`config.mk`:
```
export PLATFORM = asap7
export DESIGN_NAME = hazard_unit
export DESIGN_NICKNAME = d
export VERILOG_FILES = /design/src/rtl/hazard_unit.sv
export SDC_FILE = /design/constraint.sdc
export NUM_CORES = 1
export LEC_CHECK = 0
export ABC_CLOCK_PERIOD_IN_PS = 525
export BUFFER_PORTS_ARGS = -buffer_cell BUFx3_ASAP7_75t_R
export CAP_MARGIN = 20
export CORE_MARGIN = 0.75
export CORE_UTILIZATION = 57
export CORNER = TC
export CTS_CLUSTER_DIAMETER = 30
export CTS_CLUSTER_SIZE = 8
export DETAILED_ROUTE_END_ITERATION = 10
export GPL_TIMING_DRIVEN = 1
export PLACE_DENSITY = 0.82
export SYNTH_ARGS = -nofsm -noshare
export SYNTH_HDL_FRONTEND = slang
export SYNTH_SLANG_ARGS = --single-unit
```
`constraint.sdc`:
```
# times in ps, capacitances in fF
create_clock -name clk -period 525 [get_ports clk]
set_input_delay 52.5 -clock clk [delete_from_list [all_inputs] [get_ports clk]]
set_output_delay 52.5 -clock clk [all_outputs]
set_load 0.5 [all_outputs]
```
`src/rtl/hazard_unit.sv`:
```
// Hazard control for the five-stage pipeline: forwarding selects, stall/flush
// generation from a private E/M/W destination scoreboard, and saturating event counters.
module hazard_unit #(
  parameter int CNT_W = 16
) (
  input  logic             clk,
  input  logic             reset,
  input  logic [4:0]       rs1D,
  input  logic [4:0]       rs2D,
  input  logic [4:0]       rdD,
  input  logic             regwriteD,
  input  logic             memtoregD,
  input  logic             branchD,
  input  logic             jumpD,
  input  logic             pcsrcD,
  input  logic             clr_cnt,
  output logic [1:0]       forwardAE,
  output logic [1:0]       forwardBE,
  output logic             forwardAD,
  output logic             forwardBD,
  output logic             stallF,
  output logic             stallD,
  output logic             flushD,
  output logic             flushE,
  output logic [CNT_W-1:0] stall_count,
  output logic [CNT_W-1:0] flush_count
);

  logic [4:0] rs1E, rs2E, rdE, rdM, rdW;
  logic       regwriteE, memtoregE, regwriteM, memtoregM, regwriteW;
  logic       lwStall, branchStall, stallAny, flushAny;

  // x0 is hardwired to zero, so it never participates in a dependency.
  function automatic logic regHit(input logic [4:0] src, input logic [4:0] dst);
    return (src != 5'd0) && (src == dst);
  endfunction

  always_comb begin
    lwStall     = memtoregE & regwriteE & (regHit(rs1D, rdE) | regHit(rs2D, rdE));
    branchStall = branchD &
                  ((regwriteE & (regHit(rs1D, rdE) | regHit(rs2D, rdE))) |
                   (memtoregM & (regHit(rs1D, rdM) | regHit(rs2D, rdM))));
    stallAny    = reset & (lwStall | branchStall);
    flushAny    = reset & (pcsrcD | jumpD) & ~stallAny;
  end

  always_comb begin
    forwardAE = 2'b00;
    forwardBE = 2'b00;
    forwardAD = 1'b0;
    forwardBD = 1'b0;
    if (reset) begin
      if (regwriteM && regHit(rs1E, rdM))      forwardAE = 2'b10;
      else if (regwriteW && regHit(rs1E, rdW)) forwardAE = 2'b01;
      if (regwriteM && regHit(rs2E, rdM))      forwardBE = 2'b10;
      else if (regwriteW && regHit(rs2E, rdW)) forwardBE = 2'b01;
      forwardAD = regwriteM & regHit(rs1D, rdM);
      forwardBD = regwriteM & regHit(rs2D, rdM);
    end
  end

  assign stallF = stallAny;
  assign stallD = stallAny;
  assign flushE = stallAny;
  assign flushD = flushAny;

  // A stalled D instruction is re-presented next cycle, so E takes a bubble instead.
  always_ff @(posedge clk or negedge reset) begin
    if (!reset) begin
      rs1E      <= 5'd0;
      rs2E      <= 5'd0;
      rdE       <= 5'd0;
      regwriteE <= 1'b0;
      memtoregE <= 1'b0;
      rdM       <= 5'd0;
      regwriteM <= 1'b0;
      memtoregM <= 1'b0;
      rdW       <= 5'd0;
      regwriteW <= 1'b0;
    end else begin
      if (stallAny) begin
        rs1E      <= 5'd0;
        rs2E      <= 5'd0;
        rdE       <= 5'd0;
        regwriteE <= 1'b0;
        memtoregE <= 1'b0;
      end else begin
        rs1E      <= rs1D;
        rs2E      <= rs2D;
        rdE       <= rdD;
        regwriteE <= regwriteD;
        memtoregE <= memtoregD;
      end
      rdM       <= rdE;
      regwriteM <= regwriteE;
      memtoregM <= memtoregE;
      rdW       <= rdM;
      regwriteW <= regwriteM;
    end
  end

  always_ff @(posedge clk or negedge reset) begin
    if (!reset) begin
      stall_count <= '0;
      flush_count <= '0;
    end else if (clr_cnt) begin
      stall_count <= '0;
      flush_count <= '0;
    end else begin
      if (stallAny && (stall_count != '1)) stall_count <= stall_count + CNT_W'(1);
      if (flushAny && (flush_count != '1)) flush_count <= flush_count + CNT_W'(1);
    end
  end

endmodule

```
Word-level counts from Yosys, hierarchy flattened
Cells that the tools add are included.
{ "totals": {"register_bits": 62, "input_bits": 23, "output_inout_bits": 42, "word_cells": 77} }
{ "op_classes": {"addsub": 2, "eq_ne": 10, "muxes": 17, "bitwise_logic": 16, "n_reduce_logical": 20} }
{ "ops": {"columns": ["cell", "n"], "rows": [
  ["two-way mux 16 bit", 4],
  ["equality test 5 bit", 8],
  ["adder 16 x 1 -> 16 bit, second input constant", 2],
  ["!= test 16 bit, second input constant", 2],
  ["nonzero test 5 bit", 4],
  ["two-way mux 5 bit", 3],
  ["logical AND 1 bit", 14],
  ["bitwise AND 1 bit", 10],
  ["two-way mux 2 bit", 4],
  ["two-way mux 1 bit", 6],
  ["bitwise OR 1 bit", 5],
  ["nonzero test 2 bit", 2],
  ["NOT 1 bit", 1]
]} }

Longest topological paths before layout
Gate-level depths: netlist (run 1).
{ "logic_depth": {"ltp_word": 13, "ltp_mapped": 9, "ltp_nobuf": 7} }

Worst setup path before layout (run 1)
Ideal clock, no wire load.
{ "synth_path": {"path_type": "reg-to-reg", "from": "register stall_count[2]", "to": "register stall_count[8]", "setup_ps": 18.8, "t_arrival_ps": 368.8, "t_required_ps": 506.2, "setup_slack_ps": 137.5, "path_stages_with_launch": 8, "n_path_buf": 0, "synth_period_minus_slack_ps": 387.5, "path_cell_list": "DFFASRHQNx1 OR5x1 OR4x1 OR4x2 OA21x2 OA211x2 XNOR2x2 AND2x2"} }
{ "synth_between": {"elab_chain_cells": 3, "word_cells_on_any_way": 6, "classes_between": "add/sub: 1; eq/ne: 1; mux: 2; reduce/logical: 2"} }
{ "synth_rtl": {"columns": ["element", "line", "rtl"], "rows": [
  ["from (decl)", "25", "output logic [CNT_W-1:0] stall_count,"],
  ["from (signal assigned)", "110", "if (stallAny && (stall_count != '1)) stall_count <= stall_count + CNT_W'(1);"],
  ["adder 16 x 1 -> 16 bit or != test 16 bit (tied branches)", "110", null],
  ["two-way mux 16 bit or logical AND 1 bit (tied branches)", "110", null],
  ["two-way mux 16 bit or nonzero test 2 bit (tied branches)", null, null]
]} }
Parallel ways exist; a longest one is shown, timed or not. The select of a mux whose other input is x is not followed.
A chain may end at the register's enable or synchronous reset.

Worst setup path in the final report (run 1)
{ "layout_path": {"from": "register rdM[2]", "to": "output port flushE"} }
{ "layout_between": {"elab_chain_cells": 8, "word_cells_on_any_way": 10, "classes_between": "eq/ne: 2; bitwise: 6; reduce/logical: 2"} }
{ "layout_rtl": {"columns": ["element", "line", "rtl"], "rows": [
  ["from (decl)", "29", "logic [4:0] rs1E, rs2E, rdE, rdM, rdW;"],
  ["from (signal assigned)", "94", "rdM <= rdE;"],
  ["equality test 5 bit", "35", "return (src != 5'd0) && (src == dst);"],
  ["logical AND 1 bit", "35", null],
  ["bitwise OR 1 bit *", "42", "(memtoregM & (regHit(rs1D, rdM) | regHit(rs2D, rdM))));"],
  ["bitwise AND 1 bit *", "42", null],
  ["bitwise OR 1 bit *", "41", "((regwriteE & (regHit(rs1D, rdE) | regHit(rs2D, rdE))) |"],
  ["bitwise AND 1 bit *", "40", "branchStall = branchD &"],
  ["bitwise OR 1 bit *", "43", "stallAny = reset & (lwStall | branchStall);"],
  ["bitwise AND 1 bit *", "43", null],
  ["to (decl)", "24", "output logic flushE,"]
]} }
Mark *: on every way between the ends. The rest lies on a longest branch, timed or not.

==> flow_metrics.env, run 1 <==
export IMPL_period_share_pct=92.2
export IMPL_wl_per_cell_um=1.69
export IMPL_finalInstanceArea_um2=61.4
export IMPL_core_um2=85.8
export IMPL_clockPowerShare_pct=38.4
export IMPL_tns_ps=0
export IMPL_fill_cells=460
export IMPL_syn_area_um2=49.9
export IMPL_path_class="flop to primary output"
export IMPL_drc=0
export IMPL_power_share_sequential_pct=43.2
export IMPL_final_common_cell="BUFx3"
export IMPL_dieArea_um2=118
export IMPL_tritoncts="built"
export IMPL_placed_area_um2=59.3
export IMPL_m2_usage_pct=20.5
export IMPL_numPortBuffers=64
export IMPL_cts_htree_levels=3
export IMPL_hold_depth=2
export IMPL_mostFrequentLayoutCells="BUFx3 (65), DFFASRHQNx1 (62), TIEHIx1 (62)"
export IMPL_wl_m2_um=307
export IMPL_root_buffer="BUFx2"
export IMPL_synth_seq_cells=62
export IMPL_worstRegToRegCells=7
export IMPL_clk_latency_ps=62
export IMPL_m3_usage_pct=19.6
export IMPL_ir_worst_vdd_mv=1.29
export IMPL_worst_ep_arrival_time_ps=432
export IMPL_viasPerCell=6.42
export IMPL_placementRows=34
export IMPL_clock_sinks=62
export IMPL_wl_m4_um=86
export IMPL_rsz0062_at_grt="false"
export IMPL_async_flop_share_pct=100
export IMPL_grt_first_pass_wirelength_mm=1.50
export IMPL_die_x_um=10.9
export IMPL_final_nets=486
export IMPL_wl_m3_um=470
export IMPL_synth_ff_type="DFFASRHQNx1"
export IMPL_slew_headroom_pct=48.5
export IMPL_drive_above_1_share_pct=38.1
export IMPL_synthCells=331
export IMPL_yosysWarnings=1
export IMPL_fin_crit_ps=484
export IMPL_end_kind="primary output"
export IMPL_overflow=0
export IMPL_finClkSkew_ps=6.67
export IMPL_numCtsBuffers=9
export IMPL_final_hold_viol_count=0
export IMPL_drt_iter0_drc=59
export IMPL_vias=3434
export IMPL_start_kind="flop"
export IMPL_cts_buffer_depth=2
export IMPL_syn_avg_cell_area_um2=0.151
export IMPL_clkTransAtPathRegs_ps=34
export IMPL_hp_class="input pin to flop"
export IMPL_start_util_pct=58.2
export IMPL_critical_path_required_ps=473
export IMPL_p_sw_share_pct=31.2
export IMPL_fmax_mhz=2070
export IMPL_grt_total_usage_pct=9.59
export IMPL_first_global_vias=3356
export IMPL_setup_violations=0
export IMPL_synth_top_cell_area_share_pct=47.1
export IMPL_grt_max_degree=51
export IMPL_antenna_left=0
export IMPL_die_h_um=10.9
export IMPL_critPathMaxFanout=21
export IMPL_status="complete, no violations"
export IMPL_drt_total_wl_um=904
export IMPL_drtPass1Iterations=4
export IMPL_diodes=0
export IMPL_drv_slew=0
export IMPL_busiest_layer="M2"
export IMPL_synth_cell_type_count=30
export IMPL_grtUsagem4_pct=3.18
export IMPL_pin_count=65
export IMPL_yosysTopAreaCell="DFFASRHQNx1"
export IMPL_areaGrowthSynthToFinish_pct=22.9
export IMPL_hpwl_um=686
export IMPL_worstMarginPinSlew_ps=165
export IMPL_power_density_nw_per_um2=3880
export IMPL_synth_top_cells_by_area="DFFASRHQNx1 (47%), XOR2x2 (8.7%), XNOR2x2 (5.1%)"
export IMPL_yosysSeqAreaShare_pct=47.1
export IMPL_p_sw_uw=74.4
export IMPL_gp_congestion=0.569
export IMPL_p_comb_share_pct=18.4
export IMPL_p_int_uw=164
export IMPL_cellLeakagePower_nw=45.1
export IMPL_maxCapViolCount=0
==> power groups by stage <==
| stage | Clock [mW] | Combinational [mW] | Sequential, mW |
|---|---|---|---|
| 3_3_place_gp | 0 | 0.0419 | 0.106 |
| 4_1_cts | 0.0926 | 0.0427 | 0.103 |
| 2_1_floorplan | 0 | 0.0321 | 0.105 |
| 6_report | 0.0915 | 0.0439 | 0.103 |
| 5_1_grt | 0.0973 | 0.0459 | 0.103 |
| 3_5_place_dp | 0 | 0.0425 | 0.106 |
==> cells in the mapped netlist (2+ instances only) <==
master / instances
AND5x1: 4
DFFASRHQNx1: 62
XOR2x2: 27
AND3x1: 23
OAI21x1: 8
NOR2x1: 6
OR2x2: 5
BUFx2: 12
NAND2x1: 12
AOI21x1: 3
OR3x1: 15
OA21x2: 7
OR5x1: 10
INVx1: 53
OA211x2: 7
AND4x1: 3
AO21x1: 5
AOI211x1: 2
OR4x1: 13
AND2x2: 24
XNOR2x2: 16
AO22x1: 2
NOR3x1: 5
==> final timing paths <==
path	startpoint	to	slack (ps)
worst max-delay path	rdM[2]	flushE	41
worst min-delay path	clr_cnt	flush_count[15]	4
worst max register to register	stall_count[3]	stall_count[0]	100
worst min register to register	regwriteE	regwriteM	48
max in group asynchronous	reset	rdW[1]	387
min in group asynchronous	reset	rdW[2]	19
==> flip-flops by register name, indices dropped and copies added, names as in the netlist, 5 cells and up <==
name	count
rdW	5
rdM	5
stall_count	16
rs2E	5
flush_count	16
rdE	5
rs1E	5
==> routing by layer <==
| metal | up-vias | share of wire, % |
|---|---|---|
| M7 | - | 0 |
| M6 | 0 | 0 |
| M5 | 0 | 4.3 |
| M4 | 47 | 9.5 |
| M3 | 216 | 52 |
| M2 | 1865 | 34 |
| M1 | 1306 | - |
==> worst max-delay path: stages (launching register included) <==
cell and delay (ps):
DFFASRHQNx1 91, XOR2x2 46, AND3x1 27, AO22x1 28, AO32x1 66, NAND2x2 53, INVx1 31, BUFx3 24
==> stage by stage <==
step                hold WS, ps  util, %  total power, mW  setup slack [ps]  std cells
detailed placement         50.0     69.1            0.149              80.6        512
CTS                        1.55     70.9            0.238              12.4        528
global route              0.162     71.6            0.246              23.2        535
floorplan                  31.3        -            0.137               137        392
global placement           49.2     69.1            0.148              86.3        512
finish                     4.02     71.6            0.238              40.9        535
==> final cells by class <==
| cell class | instances | area (um2) | share of cell area [%] |
|---|---|---|---|
| clock buffer | 13 | 1.31 | 2.14 |
| timing repair buffer | 73 | 6.27 | 10.2 |
| tie | 62 | 2.71 | 4.42 |
| multi-input combinational | 202 | 23.1 | 37.7 |
| tap | 68 | 1.98 | 3.23 |
| sequential | 62 | 23.5 | 38.3 |
| inverter | 53 | 2.32 | 3.78 |
| clock inverter | 2 | 0.160 | 0.261 |
==> repair_timing <==
| action | in CTS | in global routing |
|---|---|---|
| gates resized for setup | 0 | 1 |
| hold endpoints to repair | 14 | 8 |
| setup buffers | 0 | 0 |
| endpoints found under the setup margin | 0 | 3 |
| hold buffers | 1 | 7 |
==> logic make-up after synthesis <==
family,count (synthesis),synth area share [%]
AOI/OAI and AO/OA,38,9.08
xor gates and xnor gates,43,13.8
buffers and inverters,66,6.69
DFF,62,47.1
other,1,0.0876
and+or+nand+nor,121,23.3
No activity file was read; power rests on OpenSTA's default activity.
==> inputs of run 2 (changes only) <==
--- a/config.mk
+++ b/config.mk
@@ -8,7 +8,7 @@
 export ABC_CLOCK_PERIOD_IN_PS = 525
 export BUFFER_PORTS_ARGS = -buffer_cell BUFx3_ASAP7_75t_R
 export CAP_MARGIN = 20
-export CORE_MARGIN = 0.75
+export CORE_MARGIN = 1
 export CORE_UTILIZATION = 57
 export CORNER = TC
 export CTS_CLUSTER_DIAMETER = 30
==> constraint.sdc (replaced) <==
# times in ps, capacitances in fF
create_clock -name clk -period 525 [get_ports clk]
set_input_delay 105 -clock clk [delete_from_list [all_inputs] [get_ports clk]]
set_output_delay 105 -clock clk [all_outputs]
set_load 0.5 [all_outputs]
==> run 2 against run 1 <==
Compared with the run above:
- global-route usage is 0.50 points lower
- setup slack better by 8.5 ps
- sequential share of layout area grew 0.11 points
- cell count decreased by 0.75%
- register-to-register slack barely moved
- wire length rose by 0.11%
- count of clock-buffer cells in the layout up 2
- total power up 3.6%
- maximum frequency rose by 1.8%
- worst hold slack gained 43 ps
- clock power grew 10%
- sequential power about the same
- largest power group unchanged
==> flow_metrics.env, run 2 (synthesis gave the netlist of run 1 again) <==
export IMPL_vias=3385
export IMPL_totalPowerFinal_uw=247
export IMPL_die_h_um=11.4
export IMPL_start_util_pct=58.6
export IMPL_period_share_pct=90.6
export IMPL_diodes=0
export IMPL_critPathMostFrequentCell="BUFx3"
export IMPL_fin_crit_ps=476
export IMPL_cellLeakagePower_nw=45.2
export IMPL_multi_input_area_um2=23.1
export IMPL_placementRows=34
export IMPL_finalNonFillerCells=531
export IMPL_pin_count=65
export IMPL_slew_headroom_pct=48.3
export IMPL_dieArea_um2=129
export IMPL_start_kind="flop"
export IMPL_finClkSkew_ps=6.47
export IMPL_seq_area_um2=23.5
export IMPL_numCtsBuffers=9
export IMPL_dp_slack_ps=69.5
export IMPL_path_buf_inv=3
export IMPL_viasPerCell=6.37
export IMPL_numPortBuffers=64
export IMPL_antenna_left=0
export IMPL_maxCapViolCount=0
export IMPL_tns_ps=0
export IMPL_crit_start="rdM[1]"
export IMPL_final_nets=481
export IMPL_fin_ws_ps=49.5
export IMPL_setup_violations=0
export IMPL_holdWs_ps=47.0
export IMPL_cts_setup_buffers=0
export IMPL_end_kind="primary output"
export IMPL_clk_latency_ps=63
export IMPL_first_global_vias=3239
export IMPL_final_hold_viol_count=0
export IMPL_fill_cells=421
export IMPL_wl_per_cell_um=1.70
export IMPL_tritoncts="built"
export IMPL_ir_worst_vdd_mv=1.23
export IMPL_gp_congestion=0.547
export IMPL_worstRegToRegCells=7
export IMPL_critical_path_required_ps=420
export IMPL_status="complete, no violations"
export IMPL_cp_slowest_cell="DFFASRHQNx1"
export IMPL_drc=0
export IMPL_grt_max_degree=34
export IMPL_root_buffer="BUFx2"
export IMPL_reg_top3="flush_count x16, stall_count x16"
export IMPL_r2r_end="stall_count[11]"
export IMPL_hp_class="input pin to asynchronous set/reset pin"
export IMPL_core_um2=85.3
export IMPL_final_common_cell="BUFx3"
export IMPL_grt_total_usage_pct=9.09
export IMPL_cts_resized=0
export IMPL_placed_area_um2=59.5
export IMPL_fmax_mhz=2100
export IMPL_areaGrowthSynthToFinish_pct=22.5
export IMPL_numPlacedInstances=515
export IMPL_overflow=0
export IMPL_rr_startpoint="stall_count[2]"
export IMPL_clkTransAtPathRegs_ps=32
export IMPL_cts_htree_levels=3
export IMPL_finish_utilization_pct=71.8
export IMPL_slowest_delay_ps=90
export IMPL_cts_hold_buffers_added=0
export IMPL_path_class="flop to primary output"
export IMPL_mostFrequentLayoutCells="BUFx3 (68), DFFASRHQNx1 (62), TIEHIx1 (62)"
export IMPL_drt_iter0_drc=175
export IMPL_worst_ep_arrival_time_ps=371
export IMPL_drv_slew=0
export IMPL_drtPass1Iterations=4
export IMPL_power_density_nw_per_um2=4040
export IMPL_critPathMaxFanout=13
export IMPL_drive_above_1_share_pct=37.4
export IMPL_r2r_setup_slack_ps=102
export IMPL_finalInstanceArea_um2=61.2
export IMPL_cts_buffer_depth=2
export IMPL_rsz0062_at_grt="false"
export IMPL_path_cells="XOR2x2, AND3x1, AO22x1, AO32x1, BUFx3, OR2x2, INVx1, BUFx3"
export IMPL_drt_total_wl_um=905
export IMPL_clock_sinks=62
export IMPL_worstMarginPinSlew_ps=166
export IMPL_die_x_um=11.4
export IMPL_path_delay_family="flip-flops"
export IMPL_hpwl_um=689
export IMPL_grt_first_pass_wirelength_mm=1.48
[run 2: changes by cell type in the layout (fill, tap and decap cells not counted), sizes merged]
cell,previous run,this run
BUF,86,83
INV,55,54
[run 2: area by class of cell]
cell class	instances	share of cell area [%]
Clock buffer	15	2.60
Clock inverter	1	0.143
Inverter	53	3.79
Multi-Input combinational cell	202	37.7
Sequential cell	62	38.4
Tap cell	68	3.24
Tie cell	62	4.43
Timing Repair Buffer	68	9.72
[run 2: worst max path at each step]
| stage | end | slack, ps | depth (start not counted) |
|---|---|---|---|
| after floorplan | stallD | 57 | 9 |
| after global placement | flushD | 73 | 9 |
| after detailed placement | flushD | 70 | 9 |
| after CTS | flushD | 49 | 8 |
| after global routing | flushD | 33 | 8 |
| final | flushD | 49 | 8 |
[run 2: report_power, final]
part	switching [mW]	leakage, nW	internal [mW]
Combinational	0.0195	33.3	0.0236
Sequential	0.00582	9.90	0.0970
Clock	0.0492	2.01	0.0517
[run 2: layer usage]
metal	routed length [um]	part of all wire [%]	track usage, %	vias to the layer above
M1	-	-	-	1297
M2	309	34	19.4	1834
M3	449	50	17.8	205
M4	97	11	3.70	49
M5	48	5.3	3.91	0
M6	0	0	0	0
M7	0	0	0	-
[run 2: worst reg2reg max path, stage by stage (launching register included)]
cell,delay [ps]
DFFASRHQNx1,82
OR5x1,68
OR4x1,59
OR4x2,64
OA21x2,34
OAI21x1,34
OR4x1,37
AND3x1,25
